This design was run with a modified .lib file in place of the original IHP SG13G2 PDK's. Gate delays, capacitances and power were changed (see the excerpt below), so these are not the results of the original IHP SG13G2. The PDK's .lef, .gds and wire RC files are unchanged.

File: config.mk
export PLATFORM = ihp-sg13g2
export DESIGN_NAME = widget_fifo_rtl
export DESIGN_NICKNAME = d
export VERILOG_FILES = /design/src/rtl/widget_fifo_rtl.sv
export SDC_FILE = /design/constraint.sdc
export NUM_CORES = 1
export LEC_CHECK = 0
export BUFFER_PORTS_ARGS = -buffer_cell sg13g2_buf_2
export CORE_ASPECT_RATIO = 0.75
export CORE_UTILIZATION = 50
export DETAILED_ROUTE_END_ITERATION = 16
export LIB_FILES = /design/modified/sg13g2_stdcell_typ_1p20V_25C.lib
export PLACE_DENSITY = 0.82
export SLEW_MARGIN = 20
export SYNTH_ARGS = -nofsm -noshare
export SYNTH_HDL_FRONTEND = slang
export SYNTH_SLANG_ARGS = --single-unit
File: constraint.sdc
create_clock -name clk -period 1.51 [get_ports clk]
set_input_delay 0.151 -clock clk [delete_from_list [all_inputs] [get_ports clk]]
set_output_delay 0.151 -clock clk [all_outputs]
set_load 0.01 [all_outputs]
File: src/rtl/widget_fifo_rtl.sv
// Elastic WIDTH x DEPTH word buffer with valid/ready on both sides.
// Each accepted word is transformed by mode at push time and stored already transformed.
module widget_fifo_rtl #(
   parameter int WIDTH = 8,
   parameter int DEPTH = 4,
   parameter int CW    = $clog2(DEPTH + 1)
) (
   input  logic             clk,
   input  logic             rst_n,
   input  logic             in_valid,
   output logic             in_ready,
   input  logic [WIDTH-1:0] data_in,
   input  logic [1:0]       mode,
   output logic             out_valid,
   input  logic             out_ready,
   output logic [WIDTH-1:0] data_out,
   output logic [CW-1:0]    level
);

   localparam int            AW      = (DEPTH > 1) ? $clog2(DEPTH) : 1;
   localparam logic [CW-1:0] LV_FULL = CW'(DEPTH);
   localparam logic [CW-1:0] LV_ZERO = {CW{1'b0}};

   logic [WIDTH-1:0] r_mem [DEPTH];
   logic [AW-1:0]    r_wr_ptr;
   logic [AW-1:0]    r_rd_ptr;
   logic [CW-1:0]    r_level;
   logic [WIDTH-1:0] r_prev;

   logic             w_in_ready;
   logic             w_out_valid;
   logic             w_push;
   logic             w_pop;
   logic [WIDTH-1:0] w_word;

   function automatic logic [WIDTH-1:0] bit_rev(input logic [WIDTH-1:0] d);
      logic [WIDTH-1:0] r;
      r = {WIDTH{1'b0}};
      for (int i = 0; i < WIDTH; i++) begin
         r[i] = d[WIDTH-1-i];
      end
      return r;
   endfunction

   // Handshakes depend only on the registered level, so out_ready never reaches in_ready.
   assign w_in_ready  = (r_level != LV_FULL);
   assign w_out_valid = (r_level != LV_ZERO);
   assign w_push      = in_valid && w_in_ready;
   assign w_pop       = w_out_valid && out_ready;

   // Per-word transform selected by mode at the moment of acceptance.
   always_comb begin
      w_word = data_in;
      case (mode)
         2'b00:   w_word = data_in;
         2'b01:   w_word = ~data_in;
         2'b10:   w_word = bit_rev(data_in);
         2'b11:   w_word = data_in ^ r_prev;
         default: w_word = data_in;
      endcase
   end

   // Storage array is deliberately not reset; level gating keeps stale entries off data_out.
   always_ff @(posedge clk) begin
      if (w_push) begin
         r_mem[r_wr_ptr] <= w_word;
      end
   end

   // Pointers wrap naturally modulo DEPTH; prev always tracks the raw pushed value.
   always_ff @(posedge clk or negedge rst_n) begin
      if (!rst_n) begin
         r_wr_ptr <= {AW{1'b0}};
         r_rd_ptr <= {AW{1'b0}};
         r_prev   <= {WIDTH{1'b0}};
      end else begin
         if (w_push) begin
            r_wr_ptr <= r_wr_ptr + AW'(1'b1);
            r_prev   <= data_in;
         end
         if (w_pop) begin
            r_rd_ptr <= r_rd_ptr + AW'(1'b1);
         end
      end
   end

   always_ff @(posedge clk or negedge rst_n) begin
      if (!rst_n) begin
         r_level <= LV_ZERO;
      end else begin
         case ({w_push, w_pop})
            2'b10:   r_level <= r_level + CW'(1'b1);
            2'b01:   r_level <= r_level - CW'(1'b1);
            default: r_level <= r_level;
         endcase
      end
   end

   assign in_ready  = w_in_ready;
   assign out_valid = w_out_valid;
   assign level     = r_level;
   assign data_out  = w_out_valid ? r_mem[r_rd_ptr] : {WIDTH{1'b0}};

endmodule

File: ihp-sg13g2_excerpts/config.mk
# From ihp-sg13g2/config.mk (excerpt)
# The design's config.mk overrides what is set with ?=.
export DONT_USE_CELLS += \
sg13g2_lgcp_1 \
sg13g2_sighold \
sg13g2_slgcp_1 \
sg13g2_dfrbp_2
export CORE_MARGIN ?= 17.5
export PLACE_DENSITY ?= 0.65
export MIN_ROUTING_LAYER    ?= Metal2
export MAX_ROUTING_LAYER    ?= Metal5
File: ihp-sg13g2_excerpts/tech.lef
# From ihp-sg13g2/lef/sg13g2_tech.lef (excerpt)
LAYER Metal2
  TYPE ROUTING ;
  DIRECTION VERTICAL ;
  PITCH 0.48 ;
  WIDTH 0.20 ;
END Metal2
LAYER Metal3
  TYPE ROUTING ;
  DIRECTION HORIZONTAL ;
  PITCH 0.42 ;
  WIDTH 0.20 ;
END Metal3
LAYER Metal4
  TYPE ROUTING ;
  DIRECTION VERTICAL ;
  PITCH 0.48 ;
  WIDTH 0.20 ;
END Metal4
LAYER Metal5
  TYPE ROUTING ;
  DIRECTION HORIZONTAL ;
  PITCH 0.42 ;
  WIDTH 0.20 ;
END Metal5
# From ihp-sg13g2/lef/sg13g2_stdcell.lef (excerpt)
SITE CoreSite
  CLASS CORE ;
  SIZE 0.48 BY 3.78 ;
END CoreSite
File: ihp-sg13g2_excerpts/setRC.tcl
# From ihp-sg13g2/setRC.tcl (excerpt)
# Resistance in kohm and capacitance in pF, per um of wire. Final timing uses extracted values instead.
set_layer_rc -layer Metal2 -resistance 2.53519E-03 -capacitance 1.69121E-04
set_layer_rc -layer Metal3 -resistance 1.54329E-03 -capacitance 1.82832E-04
set_layer_rc -layer Metal4 -resistance 6.31424E-04 -capacitance 1.66454E-04
set_layer_rc -layer Metal5 -resistance 6.84051E-04 -capacitance 8.57431E-05
set_wire_rc -signal -resistance 2.07259E-03 -capacitance 1.73072E-04
set_wire_rc -clock -resistance 2.48603E-03 -capacitance 1.44812E-04
File: ihp-sg13g2_excerpts/modified/cells.lib
/* modified .lib: these are not the original PDK's values */
/* Excerpt of the modified library that the flow read. Cells: for some kinds of gate, the type with
   the most instances after synthesis of run 1. Some cells of the worst setup path after layout of
   run 1 are included. Delay tables are given for some arcs of that path, cut to the rows and
   columns near its slews and loads. Further tables are examples, with their first few index points
   only. Everything else is left out. */
/* /design/modified/sg13g2_stdcell_typ_1p20V_25C.lib (modified) */
library (sg13g2_stdcell_typ_1p20V_25C) {
  delay_model : table_lookup;
  capacitive_load_unit (1,pf);
  leakage_power_unit : "1pW";
  time_unit : "1ns";
  voltage_unit : "1V";
  nom_voltage : 1.2;
  power_lut_template (POWER_7x7ds1) {
    variable_1 : input_transition_time;
    variable_2 : total_output_net_capacitance;
  }
  lu_table_template (TIMING_DELAY_7x7ds1) {
    variable_1 : input_net_transition;
    variable_2 : total_output_net_capacitance;
  }
  power_lut_template (passive_POWER_7x1ds1) {
    variable_1 : input_transition_time;
  }
  cell (sg13g2_a21oi_1) {
    area : 9.072;
    cell_leakage_power : 145.386;
    pin (Y) {
      direction : "output";
      function : "!((A1*A2)+B1)";
      timing () {
        related_pin : "A1";
        timing_sense : negative_unate;
        timing_type : combinational;
        cell_rise (TIMING_DELAY_7x7ds1) {
          index_1 ("0.0186, 0.0966, 0.174");
          index_2 ("0.001, 0.0234, 0.039");
          values ( \
            "0.0778709, 0.296647, 0.446102", \
            "0.120595, 0.350529, 0.500688", \
            "0.143983, 0.39583, 0.5479" \
          );
        }
      }
    }
    pin (A1) {
      direction : "input";
      capacitance : 0.00382768;
    }
    pin (A2) {
      direction : "input";
      capacitance : 0.00387285;
    }
    pin (B1) {
      direction : "input";
      capacitance : 0.00365543;
    }
  }
  cell (sg13g2_and4_1) {
    area : 14.5152;
    cell_leakage_power : 224.825;
    pin (X) {
      direction : "output";
      function : "(A*B*C*D)";
      timing () {
        related_pin : "A";
        timing_sense : positive_unate;
        timing_type : combinational;
        cell_rise (TIMING_DELAY_7x7ds1) {
          index_1 ("0.0186, 0.0966, 0.174");
          index_2 ("0.001, 0.0234");
          values ( \
            "0.134264, 0.232047", \
            "0.169755, 0.268347", \
            "0.198741, 0.298416" \
          );
        }
      }
    }
    pin (A) {
      direction : "input";
      capacitance : 0.00251196;
    }
    pin (B) {
      direction : "input";
      capacitance : 0.00264554;
    }
    pin (C) {
      direction : "input";
      capacitance : 0.00264066;
    }
    pin (D) {
      direction : "input";
      capacitance : 0.0026491;
    }
  }
  cell (sg13g2_buf_1) {
    area : 7.2576;
    pin (X) {
      direction : "output";
      function : "A";
      timing () {
        related_pin : "A";
        timing_sense : positive_unate;
        timing_type : combinational;
        cell_rise (TIMING_DELAY_7x7ds1) {
          index_1 ("0.174, 0.3294");
          index_2 ("0.001, 0.0234, 0.039");
          values ( \
            "0.17644, 0.290324, 0.364383", \
            "0.225944, 0.344597, 0.418516" \
          );
        }
      }
    }
    pin (A) {
      direction : "input";
      capacitance : 0.00294241;
    }
  }
  cell (sg13g2_buf_2) {
    area : 9.072;
    pin (X) {
      direction : "output";
      function : "A";
      timing () {
        related_pin : "A";
        timing_sense : positive_unate;
        timing_type : combinational;
        cell_fall (TIMING_DELAY_7x7ds1) {
          index_1 ("0.0186, 0.0966, 0.174");
          index_2 ("0.001, 0.0468");
          values ( \
            "0.103781, 0.208366", \
            "0.165459, 0.272253", \
            "0.206009, 0.316042" \
          );
        }
      }
    }
    pin (A) {
      direction : "input";
      capacitance : 0.00340504;
    }
  }
  cell (sg13g2_buf_4) {
    area : 14.5152;
    cell_leakage_power : 472.296;
    pin (X) {
      direction : "output";
      function : "A";
    }
    pin (A) {
      direction : "input";
      capacitance : 0.00481279;
    }
  }
  cell (sg13g2_dfrbpq_1) {
    area : 48.9888;
    cell_leakage_power : 484.99;
    pin (Q) {
      direction : "output";
      function : "IQ";
    }
    pin (CLK) {
      direction : "input";
      capacitance : 0.00332362;
      internal_power () {
        rise_power (passive_POWER_7x1ds1) {
          index_1 ("0.0186, 0.0966");
          values ( \
            "0.00983165, 0.00948784" \
          );
        }
      }
    }
    pin (D) {
      direction : "input";
      capacitance : 0.00170354;
    }
    pin (RESET_B) {
      direction : "input";
      capacitance : 0.00610399;
    }
    ff (IQ,IQN) {
      clear : "RESET_B'";
      clocked_on : "CLK";
      next_state : "D";
    }
  }
  cell (sg13g2_dfrbpq_2) {
    area : 50.8032;
    pin (Q) {
      direction : "output";
      function : "IQ";
      timing () {
        related_pin : "CLK";
        timing_sense : non_unate;
        timing_type : rising_edge;
        cell_fall (TIMING_DELAY_7x7ds1) {
          index_1 ("0.0186, 0.0966");
          index_2 ("0.001, 0.0468");
          values ( \
            "0.158456, 0.217711", \
            "0.194154, 0.25334" \
          );
        }
      }
    }
    pin (CLK) {
      direction : "input";
      capacitance : 0.00333487;
    }
    pin (D) {
      direction : "input";
      capacitance : 0.00170794;
    }
    pin (RESET_B) {
      direction : "input";
      capacitance : 0.00615686;
    }
    ff (IQ,IQN) {
      clear : "RESET_B'";
      clocked_on : "CLK";
      next_state : "D";
    }
  }
  cell (sg13g2_inv_1) {
    area : 5.4432;
    cell_leakage_power : 105.845;
    pin (Y) {
      direction : "output";
      function : "!(A)";
    }
    pin (A) {
      direction : "input";
      capacitance : 0.00349829;
    }
  }
  cell (sg13g2_inv_2) {
    area : 7.2576;
    pin (Y) {
      direction : "output";
      function : "!(A)";
      timing () {
        related_pin : "A";
        timing_sense : negative_unate;
        timing_type : combinational;
        cell_fall (TIMING_DELAY_7x7ds1) {
          index_1 ("0.0186, 0.0966");
          index_2 ("0.001, 0.0468, 0.078");
          values ( \
            "0.0288957, 0.119684, 0.177281", \
            "0.0571442, 0.195806, 0.258917" \
          );
        }
      }
    }
    pin (A) {
      direction : "input";
      capacitance : 0.00692335;
    }
  }
  cell (sg13g2_mux2_1) {
    area : 18.144;
    cell_leakage_power : 236.485;
    pin (X) {
      direction : "output";
      function : "(!S*A0)+(S*A1)";
      timing () {
        related_pin : "A0";
        timing_sense : positive_unate;
        timing_type : combinational;
        cell_rise (TIMING_DELAY_7x7ds1) {
          index_1 ("0.0186, 0.0966");
          index_2 ("0.001, 0.0234, 0.039");
          values ( \
            "0.0730967, 0.138437, 0.179507", \
            "0.105955, 0.171603, 0.212762" \
          );
        }
      }
      internal_power () {
        related_pin : "S";
        rise_power (POWER_7x7ds1) {
          index_1 ("0.0186, 0.0966, 0.174");
          index_2 ("0.001, 0.0234");
          values ( \
            "0.0116183, 0.0121054", \
            "0.0115014, 0.0119638", \
            "0.0114614, 0.0118333" \
          );
        }
      }
    }
    pin (A0) {
      direction : "input";
      capacitance : 0.00250249;
    }
    pin (A1) {
      direction : "input";
      capacitance : 0.00259615;
    }
    pin (S) {
      direction : "input";
      capacitance : 0.00454528;
    }
  }
  cell (sg13g2_nand2_1) {
    area : 7.2576;
    cell_leakage_power : 90.1826;
    pin (Y) {
      direction : "output";
      function : "!(A*B)";
      timing () {
        related_pin : "A";
        timing_sense : negative_unate;
        timing_type : combinational;
        cell_rise (TIMING_DELAY_7x7ds1) {
          index_1 ("0.0186, 0.0966, 0.174");
          index_2 ("0.001, 0.0234, 0.039");
          values ( \
            "0.0358944, 0.137239, 0.205552", \
            "0.0690548, 0.204631, 0.27538", \
            "0.0856033, 0.258027, 0.337226" \
          );
        }
      }
    }
    pin (A) {
      direction : "input";
      capacitance : 0.00378057;
    }
    pin (B) {
      direction : "input";
      capacitance : 0.00390134;
    }
  }
  cell (sg13g2_nor2b_1) {
    area : 9.072;
    cell_leakage_power : 201.9;
    pin (Y) {
      direction : "output";
      function : "!(A+!B_N)";
    }
    pin (A) {
      direction : "input";
      capacitance : 0.00283578;
    }
    pin (B_N) {
      direction : "input";
      capacitance : 0.00219795;
    }
  }
  cell (sg13g2_nor3_2) {
    area : 16.3296;
    pin (Y) {
      direction : "output";
      function : "!(A+B+C)";
      timing () {
        related_pin : "A";
        timing_sense : negative_unate;
        timing_type : combinational;
        cell_rise (TIMING_DELAY_7x7ds1) {
          index_1 ("0.0186, 0.0966");
          index_2 ("0.001, 0.0468");
          values ( \
            "0.0900683, 0.354122", \
            "0.122409, 0.389414" \
          );
        }
      }
    }
    pin (A) {
      direction : "input";
      capacitance : 0.0055869;
    }
    pin (B) {
      direction : "input";
      capacitance : 0.00557925;
    }
    pin (C) {
      direction : "input";
      capacitance : 0.00540469;
    }
  }
  cell (sg13g2_o21ai_1) {
    area : 9.072;
    cell_leakage_power : 151.968;
    pin (Y) {
      direction : "output";
      function : "!((A1+A2)*B1)";
      timing () {
        related_pin : "A1";
        timing_sense : negative_unate;
        timing_type : combinational;
        cell_rise (TIMING_DELAY_7x7ds1) {
          index_1 ("0.0186, 0.0966, 0.174");
          index_2 ("0.001, 0.0234, 0.039");
          values ( \
            "0.0648363, 0.216918, 0.321054", \
            "0.0924879, 0.248351, 0.352762", \
            "0.110467, 0.275252, 0.380045" \
          );
        }
      }
    }
    pin (A1) {
      direction : "input";
      capacitance : 0.00377614;
    }
    pin (A2) {
      direction : "input";
      capacitance : 0.00374147;
    }
    pin (B1) {
      direction : "input";
      capacitance : 0.00359479;
    }
  }
  cell (sg13g2_tiehi) {
    area : 7.2576;
    cell_leakage_power : 116.713;
    pin (L_HI) {
      direction : "output";
      function : "1";
    }
  }
  cell (sg13g2_xnor2_1) {
    area : 14.5152;
    cell_leakage_power : 292.15;
    pin (Y) {
      direction : "output";
      function : "!(A^B)";
      timing () {
        related_pin : "A";
        timing_sense : non_unate;
        timing_type : combinational;
        cell_rise (TIMING_DELAY_7x7ds1) {
          index_1 ("0.0186, 0.0966");
          index_2 ("0.001, 0.0234");
          values ( \
            "0.0576599, 0.1976", \
            "0.0868541, 0.231698" \
          );
        }
      }
      internal_power () {
        related_pin : "B";
        rise_power (POWER_7x7ds1) {
          index_1 ("0.0186, 0.0966, 0.174");
          index_2 ("0.001, 0.0234, 0.039");
          values ( \
            "0.00922741, 0.00918906, 0.00897971", \
            "0.00883627, 0.00901914, 0.0089747", \
            "0.00884274, 0.00903531, 0.00897152" \
          );
        }
      }
    }
    pin (A) {
      direction : "input";
      capacitance : 0.00685858;
    }
    pin (B) {
      direction : "input";
      capacitance : 0.00620774;
    }
  }
}
# results with the modified .lib
# After elaboration in Yosys (flattened, before gate mapping)
# Memories as Yosys holds them, arrays and structs flattened.
# Index checks and enable logic that the tools add are counted.
[word_totals] reg_bits=15 output_inout_bits=13 memories=1 ram_bits=32 elab_cells=27 in_bits=14
[classes] n_eq_ne=6 mux=5 addsub=4 n_reduce_logical=5 bitwise_logic=2
[memory_table] name="r_mem" words=4 width=8 rd=1 rd_clocked_by_memory_dff=0 write_ports=1 line_no="24" text="logic [WIDTH-1:0] r_mem [DEPTH];"
[op_table] cell="one-hot mux 8 bit (4 select lines)" n=1
[op_table] cell="two-way mux 8 bit" n=1
[op_table] cell="inverter 8 bit" n=1
[op_table] cell="XOR 8 bit" n=1
[op_table] cell="== test 2 bit, second input constant" n=3
[op_table] cell="one-hot mux 3 bit (2 select lines)" n=1
[op_table] cell="adder 2 x 1 -> 2 bit, second input constant" n=2
[op_table] cell="== test 2 x 1 -> 1 bit, second input constant" n=2
[op_table] cell="adder 3 x 1 -> 3 bit, second input constant" n=1
[op_table] cell="inequality test 3 bit, second input constant" n=1
[op_table] cell="nonzero test 3 bit" n=1
[op_table] cell="subtractor 3 x 1 -> 3 bit, second input constant" n=1
[op_table] cell="logical AND 1 bit" n=2
[op_table] cell="logical NOT 2 bit" n=1
[op_table] cell="two-way mux 1 bit" n=2
[op_table] cell="nonzero test 2 bit" n=1

# Longest topological paths before layout
# Gate-level depths: netlist of run 1.
[depth] ltp_word=4 mapped_depth=6 mapped_depth_nobuf=4

# Least setup slack after synthesis of run 1
# No wires, ideal clock.
[synth_timing] path_type="register to register" from="register r_level[0], in the netlist level[0]" to="memory r_mem[2][2]" slack_ps=106 required_time_ps=1393 setup_ps=117 path_stages_with_launch=6 period_less_slack_ps=1404 t_arrival_ps=1287 n_path_buf=1 cell_sequence="dfrbpq_1 -> nor2_2 -> a21o_1 -> buf_4 -> nor3_2 -> mux2_1"
[synth_between] elab_chain_len=4
[synth_rtl] item="from (decl)" line_no="27" text="logic [CW-1:0] r_level;"
[synth_rtl] item="from (signal assigned)" line_no="92" text="2'b10: r_level <= r_level + CW'(1'b1);"
[synth_rtl] item="from (signal assigned)" line_no="93" text="2'b01: r_level <= r_level - CW'(1'b1);"
[synth_rtl] item="from (signal assigned)" line_no="94" text="default: r_level <= r_level;"
[synth_rtl] item="inequality test 3 bit" line_no="46" text="assign w_in_ready = (r_level != LV_FULL);"
[synth_rtl] item="logical AND 1 bit" line_no="48" text="assign w_push = in_valid && w_in_ready;"
[synth_rtl] item="two-way mux 1 bit" line_no="65" text="if (w_push) begin"
[synth_rtl] item="two-way mux 1 bit (implied by the code)" line_no="66" text="r_mem[r_wr_ptr] <= w_word;"
[synth_rtl] item="to (decl)" line_no="24"
# No other way between the ends.

# Final worst setup path of run 1
[layout_timing] from="register r_level[2], in the netlist level[2]" to="output port out_valid"
[layout_between] elab_chain_len=1
[layout_rtl] item="nonzero test 3 bit" line_no="47" text="assign w_out_valid = (r_level != LV_ZERO);"
[layout_rtl] item="to (decl)" line_no="14" text="output logic out_valid,"
# No other way between the ends.

# Use of the excerpt's cells after synthesis of run 1
[synth_cells_by_type] lib_cell="dfrbpq_1" n=47 area_um2=2302.5
[synth_cells_by_type] lib_cell="mux2_1" n=41 area_um2=743.9
[synth_cells_by_type] lib_cell="nor2b_1" n=12 area_um2=108.9
[synth_cells_by_type] lib_cell="o21ai_1" n=9 area_um2=81.6
[synth_cells_by_type] lib_cell="xnor2_1" n=8 area_um2=116.1
[synth_cells_by_type] lib_cell="nand2_1" n=7 area_um2=50.8
[synth_cells_by_type] lib_cell="a21oi_1" n=6 area_um2=54.4
[synth_cells_by_type] lib_cell="inv_1" n=6 area_um2=32.7
[synth_cells_by_type] lib_cell="buf_4" n=5 area_um2=72.6
[synth_cells_by_type] lib_cell="buf_2" n=3 area_um2=27.2
[synth_cells_by_type] lib_cell="nor3_2" n=2 area_um2=32.7
[synth_cells_by_type] lib_cell="inv_2" n=2 area_um2=14.5
[synth_cells_by_type] lib_cell="and4_1" n=1 area_um2=14.5
[synth_cells_by_type] lib_cell="buf_1" n=1 area_um2=7.3
[synth_cells_by_type] lib_cell="tiehi" n=1 area_um2=7.3
[synth_cells_by_type] lib_cell="types not in the excerpt (15)" n=47 area_um2=723.9
[synth_cells_by_type] lib_cell="all cells" n=198 area_um2=4390.8

# Cell delays on the worst setup path of the routed design of run 1
# Extracted parasitics: loads include the wires, and delays are computed at the effective capacitance, not at the whole load.
[layout_path_start] path_type="register to output" launch_clock_arrival_ns=0.4566
[layout_arcs] lib_cell="dfrbpq_2" pins="CLK -> Q" edge_in_out="rise -> fall" input_wire_delay_ns=0.0000 input_transition_ns=0.0856 fanout=3 output_load_pF=0.0139 arc_delay_ns=0.2057
[layout_arcs] lib_cell="nor3_2" pins="A -> Y" edge_in_out="fall -> rise" input_wire_delay_ns=0.0002 input_transition_ns=0.0326 fanout=4 output_load_pF=0.0319 arc_delay_ns=0.2740
[layout_arcs] lib_cell="buf_1" pins="A -> X" edge_in_out="rise -> rise" input_wire_delay_ns=0.0002 input_transition_ns=0.2935 fanout=1 output_load_pF=0.0085 arc_delay_ns=0.2540
[layout_arcs] lib_cell="inv_2" pins="A -> Y" edge_in_out="rise -> fall" input_wire_delay_ns=0.0001 input_transition_ns=0.0873 fanout=2 output_load_pF=0.0101 arc_delay_ns=0.0802
[layout_arcs] lib_cell="buf_2" pins="A -> X" edge_in_out="fall -> fall" input_wire_delay_ns=0.0001 input_transition_ns=0.0537 fanout=1 output_load_pF=0.0121 arc_delay_ns=0.1569
[layout_capture] t_arrival_ns=1.4281 required_time_ns=1.3590 slack_ns=-0.0691

# results with the modified .lib
==> results.rst, run 1 <==
.. list-table::
   :header-rows: 1

   * - Metric
     - Value
   * - Post-DP Area
     - 4950 um^2
   * - Number of iterations in the first detailed-routing pass
     - 5
   * - Routed vias
     - 1612
   * - Die area
     - 16600 um^2
   * - H-tree depth reported by CTS
     - 3
   * - Number of pins with negative max-slew slack in the final report
     - 0
   * - Setup repair after global routing missed its margin
     - yes
   * - Number of warnings reported in the yosys synthesis log
     - 1
   * - Wire length of the first global-routing pass
     - 11.1 mm
   * - Fraction of final layout cells with drive strength greater than 1
     - 22.7%
   * - Proportion of synthesized chip area in sequential cells
     - 52.4%
   * - Critical-path cell with the highest stage delay
     - nor3_2
   * - Critical path cell sequence
     - nor3_2, buf_1, inv_2, buf_2
   * - Chip Width
     - 143 um
   * - Distinct cells, synth
     - 30
   * - Inserted Diodes
     - 0
   * - Number of hold violations in the final report
     - 0
   * - Type of the most critical hold path
     - in2reg
   * - Average routed wire per standard cell
     - 24.0 um
   * - Worst-margin pin slew
     - 0.637 ns
   * - Post-synthesis average cell area
     - 22.2 um^2
   * - Seq cells post-synth
     - 47
   * - Final critical-path required period
     - 1.58 ns
   * - Final RePlAce weighted congestion
     - 0.490
   * - Reg clk slew, reported paths
     - 0.09 ns
   * - Count of endpoints failing setup in the final report
     - 9
   * - Antenna violations before repair
     - 0
   * - Cell area power density
     - 908 nW/um^2
   * - Synthesized instance count
     - 198
   * - TritonCTS clock tree
     - done
   * - Final HPWL from detailed placement
     - 5.08 mm
   * - Well-Tap Cells
     - 0
   * - Buf/Inv on CP
     - 3
   * - Critical setup path kind
     - reg2out
   * - Overflow left after global routing
     - 0
   * - DRC Markers
     - 0
   * - Max-cap violation count
     - 0
   * - Result of the run
     - finished, violations left
   * - Synthesized area
     - 4390 um^2
   * - Number of standard-cell rows in the floorplan
     - 21
   * - Top flip-flop cell by instance count after synthesis
     - dfrbpq_1
   * - Peak Freq
     - 0.633 GHz
   * - Area growth syn-to-layout
     - 19.0%
   * - Drt via density
     - 5.72
   * - Relative slew margins
     - 74.6%
   * - Port buffer count
     - 26
   * - Req. time, crit path
     - 1.36 ns
   * - Cell class contributing the biggest share of worst-path delay
     - buffers and inverters
   * - Setup crit end kind
     - output pin
   * - Area of the placeable core
     - 8530 um^2
   * - Post-route fraction of the period consumed by the critical path
     - 105%
   * - Number of routed nets with antenna violations
     - 0
   * - Number of buffers created by CTS
     - 9
   * - Maximum single-stage delay on the critical path
     - 0.27 ns
   * - Critical-path maximum fanout
     - 4
   * - Total clock sinks
     - 47
   * - Number of max-fanout violations in the final report
     - 0
   * - Height of the die
     - 116 um
   * - Failing checks
     - negative setup slack
   * - Data arrival at the endpoint of the critical path
     - 1.43 ns
   * - Starting density of the core
     - 51.4%
   * - Clock Latency Late Sink
     - 0.46 ns
   * - Number of buffers between clock root and the deepest sink
     - 2
   * - Wire length after detailed routing
     - 6.77 mm
   * - Startpoint Class
     - register
   * - Top Ports
     - 27
   * - Final std cell area, no fill
     - 5230 um^2
   * - Nets
     - 297
   * - Number of DRC markers in iteration 0
     - 85
   * - Worst clock skew
     - 0.00830 ns
   * - Pin count of the biggest net entering global routing
     - 9
   * - Via count of the first global-routing pass
     - 1765
   * - Setup slack at placement
     - -0.0263 ns
   * - Final worst setup slack
     - -0.0691 ns
   * - Clock Tree Root
     - buf_4
   * - All-layer global routing usage
     - 5.89%
   * - Worst vdd rail ir drop
     - 4.41 mV
   * - Leak pwr
     - 432 nW
==> power by group <==
| part | internal (mW) | switching [mW] |
|---|---|---|
| combinational | 1.24 | 0.643 |
| sequential | 2.15 | 0.211 |
| clock | 0.203 | 0.297 |
| total | 3.60 | 1.15 |
==> layout make-up <==
class | count | area, um^2
clock buffer | 9 | 131
clock inverter | 1 | 5.44
fill | 418 | 3310
inverter | 8 | 49.0
multi-input combinational | 132 | 1920
sequential | 47 | 2310
tie | 32 | 232
timing repair buffer | 53 | 584
==> final timing paths <==
| check | slack [ns] | endpoint | start | cells after the start |
|---|---|---|---|---|
| max in group asynchronous | 1.01 | r_rd_ptr[1] | rst_n | 2 |
| worst max-delay path | -0.07 | out_valid | level[2] | 4 |
| worst max register to register | 0.08 | r_mem[1][1] | level[1] | 6 |
| min in group asynchronous | 0.09 | r_prev[1] | rst_n | 1 |
| worst min register to register | 0.30 | r_rd_ptr[1] | r_rd_ptr[1] | 1 |
| worst min-delay path | 0.04 | r_prev[2] | data_in[2] | 3 |
==> Yosys cell counts (2+ instances only) <==
cell	instances	area share [%]
a21o_1	2	0.58
a21oi_1	6	1.2
a221oi_1	4	1.3
a22oi_1	2	0.49
buf_2	3	0.62
buf_4	5	1.7
dfrbpq_1	47	52
inv_1	6	0.74
inv_2	2	0.33
mux2_1	41	17
mux4_1	8	6.9
nand2_1	7	1.2
nand2b_1	4	0.83
nand3_1	6	1.2
nor2_1	10	1.7
nor2b_1	12	2.5
nor3_2	2	0.74
o21ai_1	9	1.9
xnor2_1	8	2.6
xor2_1	4	1.3
==> cells in the final DEF (no fill, tap or decap), types with 4 or more instances in the layout <==
cell	n
buf_4	10
dlygate4sd3_1	4
a221oi_1	4
inv_1	6
buf_2	32
dfrbpq_1	43
nor2b_1	9
mux4_1	8
nor2_1	10
nand3_1	6
xnor2_1	8
xor2_1	4
nand2b_1	4
buf_1	10
o21ai_1	9
mux2_1	41
a21oi_1	6
nand2_1	7
buf_8	6
tiehi	32
dfrbpq_2	4
==> stage by stage <==
step                util, %  hold slack, ns  power (mW)  instances  setup TNS (ns)
finish                 61.2          0.0389        4.75        282          -0.504
global route           61.2          0.0337        5.00        282           -1.62
CTS                    61.0          0.0337        4.74        281          -0.648
detailed placement     58.0           0.284        4.18        264         -0.0900
global placement       58.0           0.277        4.15        264               0
floorplan                 -           0.243        3.69        229               0
==> per-layer routing <==
layer   vias up  GRT usage [%]  wire length [um]
Metal5        -              0                 0
Metal4        0              0                50
Metal3       13           10.3              3210
Metal2      715           13.6              3510
Metal1      884              -                 -
==> kinds of logic after synthesis <==
logic type | count (synthesis) | synth area share (%)
other cells | 1 | 0.165
compound gates | 24 | 5.82
xor+xnor | 12 | 3.97
buf+inv | 18 | 4.05
simple gates | 47 | 9.67
mux | 49 | 23.9
flops | 47 | 52.4
==> state kept, by name, indices dropped and copies added, names as in the netlist <==
signal	count
level	3
r_rd_ptr	2
r_mem	32
r_wr_ptr	2
r_prev	8
==> worst min-delay path, cell delays in order <==
cell,delay [ns]
buf_2,0.13
inv_1,0.11
o21ai_1,0.08
==> repair_timing <==
action	CTS	global route
pin swaps	1	3
hold buffers	4	0
setup buffers	3	1
hold endpoints to repair	4	0
resized for setup	5	7
setup endpoints to repair	9	18
(Power assumes the default switching activity.)
==> inputs of run 2 (changes only) <==
--- a/config.mk
+++ b/config.mk
@@ -7,10 +7,10 @@
 export LEC_CHECK = 0
 export BUFFER_PORTS_ARGS = -buffer_cell sg13g2_buf_2
 export CORE_ASPECT_RATIO = 0.75
-export CORE_UTILIZATION = 50
+export CORE_UTILIZATION = 54
 export DETAILED_ROUTE_END_ITERATION = 16
 export LIB_FILES = /design/modified/sg13g2_stdcell_typ_1p20V_25C.lib
-export PLACE_DENSITY = 0.82
+export PLACE_DENSITY = 0.87
 export SLEW_MARGIN = 20
 export SYNTH_ARGS = -nofsm -noshare
 export SYNTH_HDL_FRONTEND = slang
# results with the modified .lib
==> results.rst, run 2 (synthesis results as in run 1) <==
.. list-table::
   :header-rows: 1

   * - Metric
     - Value
   * - Pin count of the biggest net entering global routing
     - 9 (unchanged)
   * - Worst-margin pin slew
     - 0.509 ns (was 0.637 ns)
   * - Port buffer count
     - 26 (unchanged)
   * - Chip Width
     - 139 um (was 143 um)
   * - Antenna violations before repair
     - 0 (unchanged)
   * - All-layer global routing usage
     - 6.64% (was 5.89%)
   * - Req. time, crit path
     - 1.36 ns (about the same)
   * - Reg clk slew, reported paths
     - 0.09 ns (about the same)
   * - Final HPWL from detailed placement
     - 5.16 mm (was 5.08 mm)
   * - Wire length of the first global-routing pass
     - 11.6 mm (was 11.1 mm)
   * - Data arrival at the endpoint of the critical path
     - 1.47 ns (was 1.43 ns)
   * - Worst clock skew
     - 0.00902 ns (was 0.00830 ns)
   * - TritonCTS clock tree
     - done (unchanged)
   * - Number of standard-cell rows in the floorplan
     - 20 (was 21)
   * - Startpoint Class
     - register (unchanged)
   * - Inserted Diodes
     - 0 (unchanged)
   * - Height of the die
     - 113 um (was 116 um)
   * - Clock Tree Root
     - buf_4 (unchanged)
   * - Area of the placeable core
     - 7840 um^2 (was 8530 um^2)
   * - Fraction of final layout cells with drive strength greater than 1
     - 22.9% (was 22.7%)
   * - Cell class contributing the biggest share of worst-path delay
     - buffers and inverters (unchanged)
   * - Wire length the detailed router placed on Metal2
     - 3.73 mm (was 3.51 mm)
   * - Type of the most critical hold path
     - in2reg (unchanged)
   * - DRC Markers
     - 0 (unchanged)
   * - Final RePlAce weighted congestion
     - 0.488 (was 0.490)
   * - Max-cap violation count
     - 0 (unchanged)
   * - Top Ports
     - 27 (unchanged)
   * - Reg with most FFs
     - r_mem (unchanged)
   * - Wire length after detailed routing
     - 7.12 mm (was 6.77 mm)
   * - Metal4 Routed Length
     - 147 um (was 50 um)
   * - Most frequent standard cell in the layout excluding fill and tap cells
     - dfrbpq_1 (unchanged)
   * - Cell mode on critical path
     - buf_8
   * - Worst vdd rail ir drop
     - 7.06 mV (was 4.41 mV)
   * - Critical-path maximum fanout
     - 8 (was 4)
   * - Maximum single-stage delay on the critical path
     - 0.26 ns (was 0.27 ns)
   * - Leak pwr
     - 342 nW (was 432 nW)
   * - Overflow left after global routing
     - 0 (unchanged)
   * - Setup crit end kind
     - output pin (unchanged)
   * - Summed negative setup slack over all endpoints
     - -1.09 ns (was -0.504 ns)
   * - Final critical-path required period
     - 1.62 ns (was 1.58 ns)
   * - Detailed-routed wire length on Metal3
     - 3.24 mm (was 3.21 mm)
   * - Number of pins with negative max-slew slack in the final report
     - 0 (unchanged)
   * - Total clock sinks
     - 47 (unchanged)
   * - Nets
     - 299 (was 297)
   * - Routed vias
     - 1648 (was 1612)
   * - Number of max-fanout violations in the final report
     - 0 (unchanged)
   * - Starting density of the core
     - 56.0% (was 51.4%)
   * - Critical-path cell with the highest stage delay
     - buf_8 (was nor3_2)
   * - Peak Freq
     - 0.619 GHz (was 0.633 GHz)
   * - Final worst setup slack
     - -0.106 ns (was -0.0691 ns)
   * - Drt via density
     - 5.80 (was 5.72)
   * - Number of buffers between clock root and the deepest sink
     - 2 (unchanged)
   * - Average routed wire per standard cell
     - 25.1 um (was 24.0 um)
   * - Critical setup path kind
     - reg2out (unchanged)
   * - Final std cell area, no fill
     - 5290 um^2 (was 5230 um^2)
   * - Buf/Inv on CP
     - 3 (unchanged)
   * - H-tree depth reported by CTS
     - 3 (unchanged)
   * - Clock Latency Late Sink
     - 0.46 ns (about the same)
   * - Area growth syn-to-layout
     - 20.4% (was 19.0%)
   * - Post-route fraction of the period consumed by the critical path
     - 107% (was 105%)
   * - Critical path cell sequence
     - buf_8, nor3_2, buf_8, nor2b_2, buf_2 (was nor3_2, buf_1, inv_2, buf_2)
   * - Result of the run
     - finished, violations left (unchanged)
   * - Post-DP Area
     - 4920 um^2 (was 4950 um^2)
   * - Max FFs per register
     - 32 (unchanged)
   * - Setup repair after global routing missed its margin
     - yes (unchanged)
   * - Setup slack at placement
     - 0.0383 ns (was -0.0263 ns)
   * - Relative slew margins
     - 79.7% (was 74.6%)
   * - Cell area power density
     - 911 nW/um^2 (was 908 nW/um^2)
   * - Number of DRC markers in iteration 0
     - 68 (was 85)
   * - Most frequent cells in the layout
     - dfrbpq_1 (44), mux2_1 (40), tiehi (32) (was dfrbpq_1 (43), mux2_1 (41), buf_2 (32), tiehi (32))
   * - Number of buffers created by CTS
     - 9 (unchanged)
   * - Number of hold violations in the final report
     - 0 (unchanged)
   * - Via count of the first global-routing pass
     - 1754 (was 1765)
   * - Count of endpoints failing setup in the final report
     - 18 (was 9)
   * - Well-Tap Cells
     - 0 (unchanged)
   * - Die area
     - 15700 um^2 (was 16600 um^2)
   * - Failing checks
     - negative setup slack (unchanged)
   * - Number of routed nets with antenna violations
     - 0 (unchanged)
   * - Number of iterations in the first detailed-routing pass
     - 4 (was 5)
run 2: cell types whose count changed in the layout (fill, tap and decap cells not counted), sizes merged:
| cell | change |
|---|---|
| buf | +2 |
run 2: per-stage QoR:
step	power [mW]	std cells	hold WS, ns	utilization, %
after floorplan	3.69	229	0.243	-
after global placement	4.12	261	0.290	62.8
after detailed placement	4.17	261	0.292	62.8
after CTS	4.78	281	0.0363	66.8
after global routing	5.06	284	0.0222	67.5
final	4.82	284	0.0489	67.5
run 2: path summary, 6_finish.rpt:
kind                                   from           to  slack [ns]  cells past startpoint
min in group asynchronous             rst_n    r_prev[7]        0.08                      1
worst min-delay path             data_in[4]    r_prev[4]        0.05                      3
worst max-delay path               level[1]  data_out[3]       -0.11                      5
worst min register to register  r_mem[0][4]  r_mem[0][4]        0.31                      1
worst max register to register     level[1]     level[0]       -0.09                      8
max in group asynchronous             rst_n     level[0]        1.06                      2
run 2: power by group:
part           switching (mW)  total [mW]  internal [mW]
sequential              0.253        2.40           2.15
clock                   0.300       0.503          0.203
combinational           0.632        1.91           1.28
total                    1.18        4.82           3.63
run 2: what timing repair did:
item                                    in CTS  in global routing
endpoints found under the setup margin       9                 34
endpoints found under the hold margin        4                  0
pin swaps                                    1                  4
setup buffers                                6                  4
hold buffers                                 4                  0
resized for setup                           12                  9
run 2: worst reg2reg max path, stage delays in order, from the launching register on:
cell	delay, ns
dfrbpq_2	0.21
buf_8	0.13
nor3_2	0.20
buf_1	0.24
buf_2	0.17
buf_1	0.13
nand2b_2	0.17
mux2_2	0.14
xnor2_1	0.10
run 2: metal layers:
layer	vias to the layer above	global-route usage [%]	share of wire, %
Metal1	888	-	-
Metal4	0	0	2.1
Metal2	734	16.3	52
Metal3	26	11.0	46
Metal5	-	0	0
run 2: final cells by class:
type	instances	area (um^2)
clock inverters	1	5.44
fillers	346	2550
multi-input cells	132	1920
repair buffers	55	640
inverters	8	47.2
flip-flops and latches	47	2310
tie cells	32	232
clock buffers	9	131
